[src/rtl/multicycle_control.sv]
// Multi-cycle MIPS control FSM: fetch/decode/execute/memory/writeback sequencing with memory-ready stalls.
// Optional iterative multiply state enabled by defining MULTICYCLE_MULT_EN; otherwise mult traps as illegal.
module multicycle_control #(
   parameter int ALUOP_W     = 4,
   parameter int MULT_CYCLES = 4
) (
   input  logic               clk,
   input  logic               rst_n,
   input  logic [5:0]         opcode,
   input  logic [5:0]         funct,
   input  logic               zero,
   input  logic               mem_ready,
   output logic               pc_write,
   output logic               pc_write_cond,
   output logic               ir_write,
   output logic               mem_read,
   output logic               mem_write,
   output logic               i_or_d,
   output logic               reg_dst,
   output logic               reg_write,
   output logic               mem_to_reg,
   output logic               alu_src_a,
   output logic [1:0]         alu_src_b,
   output logic [1:0]         pc_source,
   output logic [ALUOP_W-1:0] alu_op,
   output logic               mult_busy,
   output logic               illegal,
   output logic [3:0]         state
);

   typedef enum logic [3:0] {
      FETCH    = 4'd0,
      DECODE   = 4'd1,
      MEM_ADDR = 4'd2,
      MEM_RD   = 4'd3,
      MEM_WB   = 4'd4,
      MEM_WR   = 4'd5,
      EXEC_R   = 4'd6,
      R_WB     = 4'd7,
      BRANCH   = 4'd8,
      JUMP     = 4'd9,
      MULT     = 4'd10,
      TRAP     = 4'd11
   } state_e;

   localparam logic [3:0] ALU_ADD  = 4'b0010;
   localparam logic [3:0] ALU_SUB  = 4'b0110;
   localparam logic [3:0] ALU_AND  = 4'b0000;
   localparam logic [3:0] ALU_OR   = 4'b0001;
   localparam logic [3:0] ALU_SLT  = 4'b0111;
   localparam logic [3:0] ALU_MULT = 4'b1000;
   localparam logic [3:0] ALU_XOR  = 4'b1101;
   localparam logic [3:0] ALU_NOR  = 4'b1100;

   localparam logic [5:0] OP_RTYPE = 6'b000000;
   localparam logic [5:0] OP_LW    = 6'b100011;
   localparam logic [5:0] OP_SW    = 6'b101011;
   localparam logic [5:0] OP_BEQ   = 6'b000100;
   localparam logic [5:0] OP_J     = 6'b000010;
   localparam logic [5:0] FN_MULT  = 6'b011000;

   state_e state_q, state_d;
   logic [4:0] rDec;
   logic unusedZero;

   // The branch comparison happens in the datapath, so the zero flag is not consumed here.
   assign unusedZero = zero;

   // {legal, aluCode} for the R-type functs this unit executes in a single ALU pass.
   function automatic logic [4:0] rDecode(input logic [5:0] f);
      case (f)
         6'b100000: rDecode = {1'b1, ALU_ADD};
         6'b100010: rDecode = {1'b1, ALU_SUB};
         6'b100100: rDecode = {1'b1, ALU_AND};
         6'b100101: rDecode = {1'b1, ALU_OR};
         6'b101010: rDecode = {1'b1, ALU_SLT};
         6'b100110: rDecode = {1'b1, ALU_XOR};
         6'b100111: rDecode = {1'b1, ALU_NOR};
         default:   rDecode = 5'b0_0000;
      endcase
   endfunction

   assign rDec  = rDecode(funct);
   assign state = state_q;

`ifdef MULTICYCLE_MULT_EN
   logic [7:0] multCnt_q, multCnt_d;

   always_ff @(posedge clk or negedge rst_n) begin
      if (!rst_n) begin
         state_q   <= FETCH;
         multCnt_q <= 8'd0;
      end else begin
         state_q   <= state_d;
         multCnt_q <= multCnt_d;
      end
   end
`else
   localparam int unusedMultCycles = MULT_CYCLES;

   always_ff @(posedge clk or negedge rst_n) begin
      if (!rst_n) begin
         state_q <= FETCH;
      end else begin
         state_q <= state_d;
      end
   end
`endif

   // Next-state and Moore output decode; only FETCH's PC/IR strobes follow mem_ready directly.
   always_comb begin
      state_d       = state_q;
      pc_write      = 1'b0;
      pc_write_cond = 1'b0;
      ir_write      = 1'b0;
      mem_read      = 1'b0;
      mem_write     = 1'b0;
      i_or_d        = 1'b0;
      reg_dst       = 1'b0;
      reg_write     = 1'b0;
      mem_to_reg    = 1'b0;
      alu_src_a     = 1'b0;
      alu_src_b     = 2'b00;
      pc_source     = 2'b00;
      alu_op        = '0;
      mult_busy     = 1'b0;
      illegal       = 1'b0;
`ifdef MULTICYCLE_MULT_EN
      multCnt_d     = multCnt_q;
`endif
      case (state_q)
         FETCH: begin
            mem_read  = 1'b1;
            alu_src_b = 2'b01;
            alu_op    = ALUOP_W'(ALU_ADD);
            ir_write  = mem_ready;
            pc_write  = mem_ready;
            if (mem_ready) state_d = DECODE;
         end
         DECODE: begin
            alu_src_b = 2'b11;
            alu_op    = ALUOP_W'(ALU_ADD);
            case (opcode)
               OP_LW, OP_SW: state_d = MEM_ADDR;
               OP_RTYPE: begin
`ifdef MULTICYCLE_MULT_EN
                  if (funct == FN_MULT) begin
                     state_d   = MULT;
                     multCnt_d = 8'(MULT_CYCLES - 1);
                  end else
`endif
                  if (rDec[4]) state_d = EXEC_R;
                  else         state_d = TRAP;
               end
               OP_BEQ:  state_d = BRANCH;
               OP_J:    state_d = JUMP;
               default: state_d = TRAP;
            endcase
         end
         MEM_ADDR: begin
            alu_src_a = 1'b1;
            alu_src_b = 2'b10;
            alu_op    = ALUOP_W'(ALU_ADD);
            state_d   = (opcode == OP_SW) ? MEM_WR : MEM_RD;
         end
         MEM_RD: begin
            mem_read = 1'b1;
            i_or_d   = 1'b1;
            if (mem_ready) state_d = MEM_WB;
         end
         MEM_WB: begin
            reg_write  = 1'b1;
            mem_to_reg = 1'b1;
            state_d    = FETCH;
         end
         MEM_WR: begin
            mem_write = 1'b1;
            i_or_d    = 1'b1;
            if (mem_ready) state_d = FETCH;
         end
         EXEC_R: begin
            alu_src_a = 1'b1;
            alu_op    = ALUOP_W'(rDec[3:0]);
            state_d   = R_WB;
         end
         R_WB: begin
            reg_write = 1'b1;
            reg_dst   = 1'b1;
            state_d   = FETCH;
         end
         BRANCH: begin
            alu_src_a     = 1'b1;
            alu_op        = ALUOP_W'(ALU_SUB);
            pc_write_cond = 1'b1;
            pc_source     = 2'b01;
            state_d       = FETCH;
         end
         JUMP: begin
            pc_write  = 1'b1;
            pc_source = 2'b10;
            state_d   = FETCH;
         end
`ifdef MULTICYCLE_MULT_EN
         MULT: begin
            alu_src_a = 1'b1;
            alu_op    = ALUOP_W'(ALU_MULT);
            mult_busy = 1'b1;
            if (multCnt_q == 8'd0) state_d = R_WB;
            else                   multCnt_d = multCnt_q - 8'd1;
         end
`endif
         TRAP: begin
            illegal = 1'b1;
            state_d = TRAP;
         end
         default: state_d = FETCH;
      endcase
   end

endmodule

[config.mk]
export PLATFORM = asap7
export DESIGN_NAME = multicycle_control
export DESIGN_NICKNAME = d
export VERILOG_FILES = /design/src/rtl/multicycle_control.sv
export SDC_FILE = /design/constraint.sdc
export NUM_CORES = 1
export LEC_CHECK = 0
export BUFFER_PORTS_ARGS = -buffer_cell BUFx2_ASAP7_75t_R
export CAP_MARGIN = 25
export CORE_ASPECT_RATIO = 1.2
export CORE_MARGIN = 1.2
export CORE_UTILIZATION = 50
export CORNER = TC
export CTS_CLUSTER_SIZE = 28
export DETAILED_ROUTE_END_ITERATION = 8
export HOLD_SLACK_MARGIN = 5.0
export PLACE_DENSITY_LB_ADDON = 0.25
export SYNTH_ARGS = -nofsm -noshare
export SYNTH_HDL_FRONTEND = slang
export SYNTH_SLANG_ARGS = --single-unit
[constraint.sdc]
# times in ps, capacitances in fF
create_clock -name clk -period 600 [get_ports clk]
set_input_delay 0 -clock clk [delete_from_list [all_inputs] [get_ports clk]]
set_output_delay 0 -clock clk [all_outputs]
set_load 0.5 [all_outputs]
==> results_dict.tcl, run 1 <==
set metrics [dict create \
    yosys.area.top_type "DFFASRHQNx1_ASAP7_75t_R" \
    largest_register_ffs 4 \
    postSynthRegisterBits 4 \
    critical_path_class "reg -> out" \
    setup.reg_to_reg.worst_slack_ps 324 \
    worstPathCellList "INVx1 > AND2x2 > AND2x2 > AND3x1 > OR3x1 > BUFx2" \
    worst_slew_pin_slew_ps 106 \
    nets 156 \
    vdd_ir_drop_max_uv 2020 \
    most_common_library_cells_after_synthesis "INVx1_ASAP7_75t_R (13), AND3x1_ASAP7_75t_R (12), AND2x2_ASAP7_75t_R (11)" \
    fmax_mhz 3500 \
    clk_pin_slew_worst_paths_ps 10 \
    synth-main-ff-cell "DFFASRHQNx1_ASAP7_75t_R" \
    numClockSinks 4 \
    post-cts-setup-buffer-count 0 \
    hpwl_after_detailed_placement_um 200 \
    finalMaxSlewViolations 0 \
    async_flop_share_pct 100 \
    portBuffers 37 \
    cts_inserted_buffers 3 \
    synth.yosys.seq_area_share_pct 15.4 \
    clockBufferDepth 2 \
    design.core.area_um2 18.3 \
    placement_rows 17 \
    hold_class "in -> reg" \
    ys_warn_count 1 \
    synthToLayoutAreaGrowth_pct 38.4 \
    tritoncts "built" \
    cp_common_cell "AND2x2_ASAP7_75t_R" \
    clk-insertion-delay-late_ps 35 \
    maxSlewHeadroom_pct 66.8 \
    synth_compound_gate_area_share_pct 18.7 \
    syn-instance-count 98 \
    yosysMostFrequentCell "INVx1_ASAP7_75t_R" \
    rsz0062_at_grt "false" \
    synth_cell_types 26 \
    worstPathRequired_ps 600 \
    run_status "finished, final reports clean" \
    design.die.area_um2 46.8 \
    cts.repair.resized 0 \
    route.final.wire_length_um 237 \
    globalRouteTotalUtil_pct 6.42 \
    start_util_pct 53.6 \
    ctsHoldBuffers 4 \
    num_antenna_cells 0 \
    die-height_um 7.26 \
    slowest_stage_delay_cp_ps 97 \
    worst_setup_path_start_kind "flip-flop" \
    io_pins 40 \
    clock-root-buffer "BUFx2_ASAP7_75t_R" \
    grt_first_pass_wirelength_um 393 \
    drc_errors 0 \
    drtIter0Drc 32 \
    crit_arrival_ps 285 \
    vias_after_detailed_routing 970 \
    grt_start_max_net_pins 13 \
    drv_cap 0 \
    drive_above_1_share_pct 51.4 \
    post_synth_xor_area_fraction_pct 6.53 \
    grt_pass1_vias 931 \
    drt_pass1_iterations 2 \
    power_leakage_nw 11.3 \
    largest_family_of_logic_cells_by_synthesized_area "simple AND/OR/NAND/NOR gates" \
    h-tree-depth 1 \
    post_synth_fa_ha_maj_area_fraction_pct 1.34 \
    cp_slowest_cell "DFFASRHQNx1_ASAP7_75t_R" \
    post-route-min-period_ps 285 \
    timing.clock.skew_ps 1.07 \
    via_per_inst 5.64 \
    dp_slack_ps 326 \
    route.detailed.wl_per_inst_um 1.38 \
    critical_path_peak_fanout 12 \
    timing.final.setup_violations 0 \
    fillers 115 \
    hold_viol 0 \
    fin_tns_setup_ps 0 \
    grt.overflow.total 0 \
    die_w_um 6.45 \
    period_utilization_post_route_pct 47.6 \
    hold_ws_ps 13.9 \
    critical_path.endpoint_type "output port" \
    globalplace.congestion 0.463 \
    drt.antenna.violating_nets 0 \
    pwr_density_cell_nw_per_um2 8980 \
    synth_area_per_cell_um2 0.100 \
    synth-simple-area-share_pct 44.5 \
    synth_top_cells_by_area "DFFASRHQNx1_ASAP7_75t_R (15%), AND3x1_ASAP7_75t_R (11%), AND2x2_ASAP7_75t_R (9.8%), OR3x1_ASAP7_75t_R (6.2%), INVx1_ASAP7_75t_R (5.8%)" \
    synth.cell_area_um2 9.83 \
    worst_slack_setup_final_ps 315 \
    synth_top_area_share_pct 15.4 \
]
-- worst max-delay path: cells and delay by family, from the launching register on --
family	cells	cell delay, ps
DFF	1	97
buffers and inverters	2	47
and+or+nand+nor	4	103
-- report_power, final --
part	leakage, nW	switching [mW]	total (mW)	internal (mW)
combinational	10.5	0.0353	0.0875	0.0522
clock	0.205	0.00329	0.00832	0.00503
sequential	0.673	0.0132	0.0264	0.0132
-- final timing paths --
path | startpoint | end | cells after the start
setup / recovery | state[2] | alu_op[2] | 6
hold / removal | opcode[2] | state[2] | 4
setup reg to reg | state[0] | state[1] | 5
hold reg to reg | state[2] | state[2] | 2
max in group asynchronous | rst_n | state[2] | 5
min in group asynchronous | rst_n | state[1] | 5
-- routing by layer --
metal  global-route usage (%)  wire, µm  part of all wire, %  vias up
M7                          0         0                    0        -
M6                          0         0                    0        0
M5                       1.99        12                  5.1        0
M4                       2.68        19                  8.0       15
M3                       13.9       119                   50       62
M2                       12.5        85                   36      483
M1                          -         -                    -      410
-- cells by family (layout without fill, tap and decap cells) --
kind of cell	count (synthesis)	count (layout)
XOR/XNOR	4	4
AND/OR/NAND/NOR	48	48
AO/OA/AOI/OAI	17	17
other	2	5
flip-flops	4	4
adder cells (fa/ha/maj)	1	1
buffers and inverters	22	59
-- final cells by class --
type                    instances  area, µm²  share of cell area (%)
multi-input cells              70       6.98                    51.3
repair buffers                 41       2.99                    22.0
flip-flops and latches          4       1.52                    11.1
well taps                      34      0.991                    7.29
inverters                      15      0.685                    5.04
clock buffers                   3      0.219                    1.61
tie cells                       5      0.219                    1.61
-- cells in the final DEF (no fill, tap or decap), drive strengths merged --
cell type	instances
XNOR2	2
AND2	11
NOR2	2
AOI211	1
DFFASRHQN	4
OAI21	3
AND4	4
AND3	12
AO21	6
AND5	1
OR4	5
TIEHI	4
OR3	7
OA21	2
BUF	44
XOR2	2
NAND2	4
AO32	1
INV	15
MAJ	1
OA211	4
OR2	2
TIELO	1
-- through the flow --
step	instances	utilization, %	power, mW	area [µm²]
floorplan	101	-	0.0916	9.96
global placement	165	71.4	0.113	13.1
detailed placement	165	71.4	0.114	13.1
CTS	172	74.2	0.123	13.6
global route	172	74.2	0.129	13.6
finish	172	74.2	0.122	13.6
No activity file was read; power rests on OpenSTA's default activity.
==> run 2: changes to the inputs <==
--- a/config.mk
+++ b/config.mk
@@ -9,7 +9,7 @@
 export CAP_MARGIN = 25
 export CORE_ASPECT_RATIO = 1.2
 export CORE_MARGIN = 1.2
-export CORE_UTILIZATION = 50
+export CORE_UTILIZATION = 46
 export CORNER = TC
 export CTS_CLUSTER_SIZE = 28
 export DETAILED_ROUTE_END_ITERATION = 8
==> constraint.sdc (replaced) <==
# times in ps, capacitances in fF
create_clock -name clk -period 290 [get_ports clk]
set_input_delay 0 -clock clk [delete_from_list [all_inputs] [get_ports clk]]
set_output_delay 0 -clock clk [all_outputs]
set_load 0.5 [all_outputs]
==> results_dict.tcl, run 2 (synthesis results as in run 1) <==
set metrics [dict create \
    run_status "finished, final reports clean" \
    power_leakage_nw 11.7 \
    r2r_end "state[0]" \
    clockBufferDepth 2 \
    route.final.wire_length_um 246 \
    cp_slowest_cell "DFFASRHQNx1_ASAP7_75t_R" \
    largest_register_ffs 4 \
    setup.reg_to_reg.worst_slack_ps 53 \
    cts_inserted_buffers 3 \
    hold_viol 0 \
    critical_path_peak_fanout 10 \
    h-tree-depth 1 \
    cp_common_cell "AND2x2_ASAP7_75t_R" \
    numClockSinks 4 \
    placement_rows 18 \
    clk_pin_slew_worst_paths_ps 9 \
    regToRegStartpoint "state[3]" \
    holdPathEnd "state[2]" \
    grt_pass1_vias 1013 \
    worst_case_reg_to_reg_path_depth 4 \
    hold_class "in -> reg" \
    num_antenna_cells 0 \
    drtIter0Drc 53 \
    vdd_ir_drop_max_uv 5300 \
    fin_cells 177 \
    worst_setup_path_start_kind "flip-flop" \
    ctsHoldBuffers 4 \
    rsz0062_at_grt "false" \
    worst_hold_path_depth 4 \
    drt_pass1_iterations 3 \
    post-cts-setup-buffer-count 0 \
    globalRouteTotalUtil_pct 6.32 \
    period_utilization_post_route_pct 93.5 \
    grt_first_pass_wirelength_um 412 \
    vias_after_detailed_routing 1006 \
    grt.overflow.total 0 \
    post-route-min-period_ps 271 \
    grt_start_max_net_pins 13 \
    cts.repair.resized 0 \
    critical_path.endpoint_type "output port" \
    timing.clock.skew_ps 1.26 \
    crit_arrival_ps 271 \
    hpwl_after_detailed_placement_um 214 \
    worstPathRequired_ps 290 \
    commonest_non_fill_non_tap_cell_in_the_layout "BUFx2_ASAP7_75t_R" \
    route.detailed.wl_per_inst_um 1.39 \
    drv_cap 0 \
    die-height_um 7.46 \
    nets 159 \
    place_inst 170 \
    clk-insertion-delay-late_ps 34 \
    via_per_inst 5.68 \
    fin_tns_setup_ps 0 \
    globalplace.congestion 0.451 \
    fmax_mhz 3690 \
    clock-root-buffer "BUFx2_ASAP7_75t_R" \
    critical_path_class "reg -> out" \
    drive_above_1_share_pct 52.5 \
    synthToLayoutAreaGrowth_pct 41.7 \
    tritoncts "built" \
    design.die.area_um2 49.4 \
    pwr_density_cell_nw_per_um2 18800 \
    maxSlewHeadroom_pct 72.6 \
    drt.antenna.violating_nets 0 \
    design.core.area_um2 20.2 \
    top_library_cells_by_usage_in_the_layout_fill_and_taps_aside "BUFx2_ASAP7_75t_R (44), INVx1_ASAP7_75t_R (13), AND3x1_ASAP7_75t_R (12)" \
    timing.final.setup_violations 0 \
    io_pins 40 \
    slowest_stage_delay_cp_ps 68 \
    worstPathCellList "BUFx3 > INVx1 > AND2x2 > AND2x2 > AND3x1 > OR3x1 > BUFx2" \
    die_w_um 6.62 \
    worst_slew_pin_slew_ps 87.5 \
    portBuffers 37 \
    start_util_pct 48.6 \
    finalMaxSlewViolations 0 \
    hold_path_startpoint "opcode[2]" \
    drc_errors 0 \
]
[run 2: per-stage QoR]
stage	hold slack, ps	power, mW	worst slack [ps]	cell area (µm²)	utilization [%]
finish	15.3	0.261	18.7	13.9	68.9
global route	16.5	0.276	7.77	13.9	68.9
CTS	15.0	0.263	18.6	13.9	68.9
detailed placement	-4.84	0.245	55.5	13.4	66.4
global placement	-5.45	0.243	55.2	13.4	66.4
floorplan	-21.2	0.190	65.3	9.96	-
[run 2: critical path: cells and delay by family (launching register included)]
family | cells | cell delay (ps)
buffers and inverters | 3 | 70
AND/OR/NAND/NOR | 4 | 97
flip-flops | 1 | 68
[run 2: layout make-up]
cell class	instances	area (µm²)
sequential	4	1.52
multi-input combinational	70	6.98
inverter	15	0.685
tap	36	1.05
timing repair buffer	44	3.25
clock buffer	3	0.219
fill	131	6.28
tie	5	0.219
[run 2: report_power, final]
group / switching (mW) / internal, mW
Clock: 0.00637 / 0.0104
Sequential: 0.0110 / 0.0272
Combinational: 0.0918 / 0.115
Total: 0.109 / 0.152
[run 2: worst max-delay path by stage]
stage              from   endpoint  cells after the start
2_1_floorplan  state[1]   state[1]                      5
3_3_place_gp   state[3]   state[1]                      4
3_5_place_dp   state[2]  alu_op[2]                      7
4_1_cts        state[2]  alu_op[2]                      7
5_1_grt        state[2]  alu_op[2]                      7
6_report       state[2]  alu_op[2]                      7
[run 2: routing by layer]
layer	routed length, µm	vias up	GRT usage, %
M6	0	0	0
M3	132	70	14.4
M4	21	20	1.31
M5	14	0	2.94
M1	-	416	-
M2	78	500	11.6
M7	0	-	0
==> run 3: changes to the inputs <==
--- a/config.mk
+++ b/config.mk
@@ -7,14 +7,13 @@
 export LEC_CHECK = 0
 export BUFFER_PORTS_ARGS = -buffer_cell BUFx2_ASAP7_75t_R
 export CAP_MARGIN = 25
-export CORE_ASPECT_RATIO = 1.2
 export CORE_MARGIN = 1.2
 export CORE_UTILIZATION = 46
 export CORNER = TC
 export CTS_CLUSTER_SIZE = 28
 export DETAILED_ROUTE_END_ITERATION = 8
 export HOLD_SLACK_MARGIN = 5.0
-export PLACE_DENSITY_LB_ADDON = 0.25
+export PLACE_DENSITY_LB_ADDON = 0.2
 export SYNTH_ARGS = -nofsm -noshare
 export SYNTH_HDL_FRONTEND = slang
 export SYNTH_SLANG_ARGS = --single-unit
==> results_dict.tcl, run 3 (synthesis results as in run 1) <==
set metrics [dict create \
    post-route-util_pct 70.5 \
    slowest_stage_delay_cp_ps 77 \
    start_util_pct 50.1 \
    dpl_cell_area_um2 13.3 \
    internal_power_mw 0.152 \
    vias_after_detailed_routing 1015 \
    drt_pass1_iterations 3 \
    grt_start_max_net_pins 13 \
    num_antenna_cells 0 \
    timing.final.setup_violations 0 \
    route.m3.wl_um 108 \
    seq_power_share_pct 16.7 \
    clockBufferDepth 2 \
    post-cts-setup-buffer-count 0 \
    critical_path.endpoint_type "output port" \
    top_library_cells_by_usage_in_the_layout_fill_and_taps_aside "BUFx2_ASAP7_75t_R (44), INVx1_ASAP7_75t_R (13), AND3x1_ASAP7_75t_R (12)" \
    fin_cells 173 \
    die_w_um 7.02 \
    via_per_inst 5.87 \
    drv_cap 0 \
    place_inst 166 \
    h-tree-depth 1 \
    design.core.area_um2 19.6 \
    route.detailed.wl_per_inst_um 1.32 \
    drtIter0Drc 32 \
    timing.clock.skew_ps 1.07 \
    worst_slew_pin_slew_ps 89.5 \
    drive_above_1_share_pct 52.5 \
    clk-insertion-delay-late_ps 34 \
    clk_pin_slew_worst_paths_ps 9 \
    critPathTopFamily "simple AND/OR/NAND/NOR gates" \
    die-height_um 7.02 \
    hold_viol 0 \
    p_comb_share_pct 76.9 \
    route.final.wire_length_um 229 \
    finalMaxSlewViolations 0 \
    hpwl_after_detailed_placement_um 195 \
    clock-root-buffer "BUFx2_ASAP7_75t_R" \
    ctsHoldBuffers 4 \
    critical_path_class "reg -> out" \
    drc_errors 0 \
    worst_setup_path_start_kind "flip-flop" \
    critical_path_peak_fanout 8 \
    design.die.area_um2 49.3 \
    synthToLayoutAreaGrowth_pct 40.5 \
    fmax_mhz 3750 \
    cp_common_cell "AND2x2_ASAP7_75t_R" \
    worstPathCellList "BUFx3 > AND2x2 > AND2x2 > AND3x1 > OR3x1 > BUFx2" \
    nets 159 \
    power_leakage_nw 11.7 \
    placement_rows 16 \
    largest_register_ffs 4 \
    period_utilization_post_route_pct 91.9 \
    worstPathRequired_ps 290 \
    net_switching_power_mw 0.107 \
    final_cell_area_um2 13.8 \
    dp_slack_ps 47.6 \
    cp_slowest_cell "DFFASRHQNx1_ASAP7_75t_R" \
    commonest_non_fill_non_tap_cell_in_the_layout "BUFx2_ASAP7_75t_R" \
    cts_inserted_buffers 3 \
    rsz0062_at_grt "false" \
    cts.repair.resized 0 \
    cp_num_buf_inv 2 \
    dr_wl_m4_um 19 \
    m2_length_um 85 \
    hold_class "in -> reg" \
    fin_tns_setup_ps 0 \
    clock_power_share_pct 6.4 \
    drt.antenna.violating_nets 0 \
    globalRouteTotalUtil_pct 5.88 \
    power.switching_fraction_pct 41.3 \
    maxSlewHeadroom_pct 72.0 \
    vdd_ir_drop_max_uv 5850 \
    crit_arrival_ps 266 \
    portBuffers 37 \
    pwr_density_cell_nw_per_um2 18800 \
    worst_slack_setup_final_ps 23.5 \
    grt_first_pass_wirelength_um 388 \
    grt_pass1_vias 952 \
    globalplace.congestion 0.470 \
    io_pins 40 \
    post-route-min-period_ps 266 \
    run_status "finished, final reports clean" \
    numClockSinks 4 \
    tritoncts "built" \
    grt.overflow.total 0 \
]
## run 3: cell counts in the layout (fill, tap and decap cells not counted)
No cell type changed its count.
## run 3: path summary, 6_finish.rpt
path	from	end	slack [ps]	cells after the start
min	opcode[2]	state[2]	16	4
max reg2reg	state[2]	state[0]	45	5
max in group asynchronous	rst_n	state[3]	253	5
min reg2reg	state[0]	state[3]	91	2
max	state[0]	alu_op[2]	24	6
min in group asynchronous	rst_n	state[0]	21	5
## run 3: metrics by stage
stage,hold WS [ps],power [mW]
final,15.6,0.259
after global routing,17.2,0.274
after CTS,14.7,0.261
after detailed placement,-5.15,0.244
after global placement,-5.44,0.243
after floorplan,-21.2,0.190
## run 3: per-layer routing
layer | vias up | GRT usage (%) | share of wire [%]
M7 | - | 0 | 0
M3 | 60 | 12.2 | 47
M2 | 519 | 11.3 | 37
M1 | 416 | - | -
M6 | 0 | 0 | 0
M4 | 20 | 2.35 | 8.3
M5 | 0 | 2.76 | 7.0
## run 3: worst min-delay path, cell delays in order
cell and delay, ps:
BUFx2_ASAP7_75t_R 17, INVx1_ASAP7_75t_R 10, AND4x1_ASAP7_75t_R 16, AO21x1_ASAP7_75t_R 18
## run 3: layout make-up
cell class,count,area (µm²)
Tap cell,32,0.933
Multi-Input combinational cell,70,6.98
Fill cell,124,5.79
Tie cell,5,0.219
Sequential cell,4,1.52
Inverter,15,0.685
Timing Repair Buffer,44,3.25
Clock buffer,3,0.219
## run 3: power by group through the flow
| stage | registers [mW] | logic [mW] | clock network [mW] |
|---|---|---|---|
| after floorplan | 0.0337 | 0.156 | 0 |
| after global placement | 0.0434 | 0.199 | 0 |
| after detailed placement | 0.0437 | 0.200 | 0 |
| after CTS | 0.0435 | 0.201 | 0.0165 |
| after global routing | 0.0447 | 0.211 | 0.0179 |
| final | 0.0434 | 0.200 | 0.0165 |
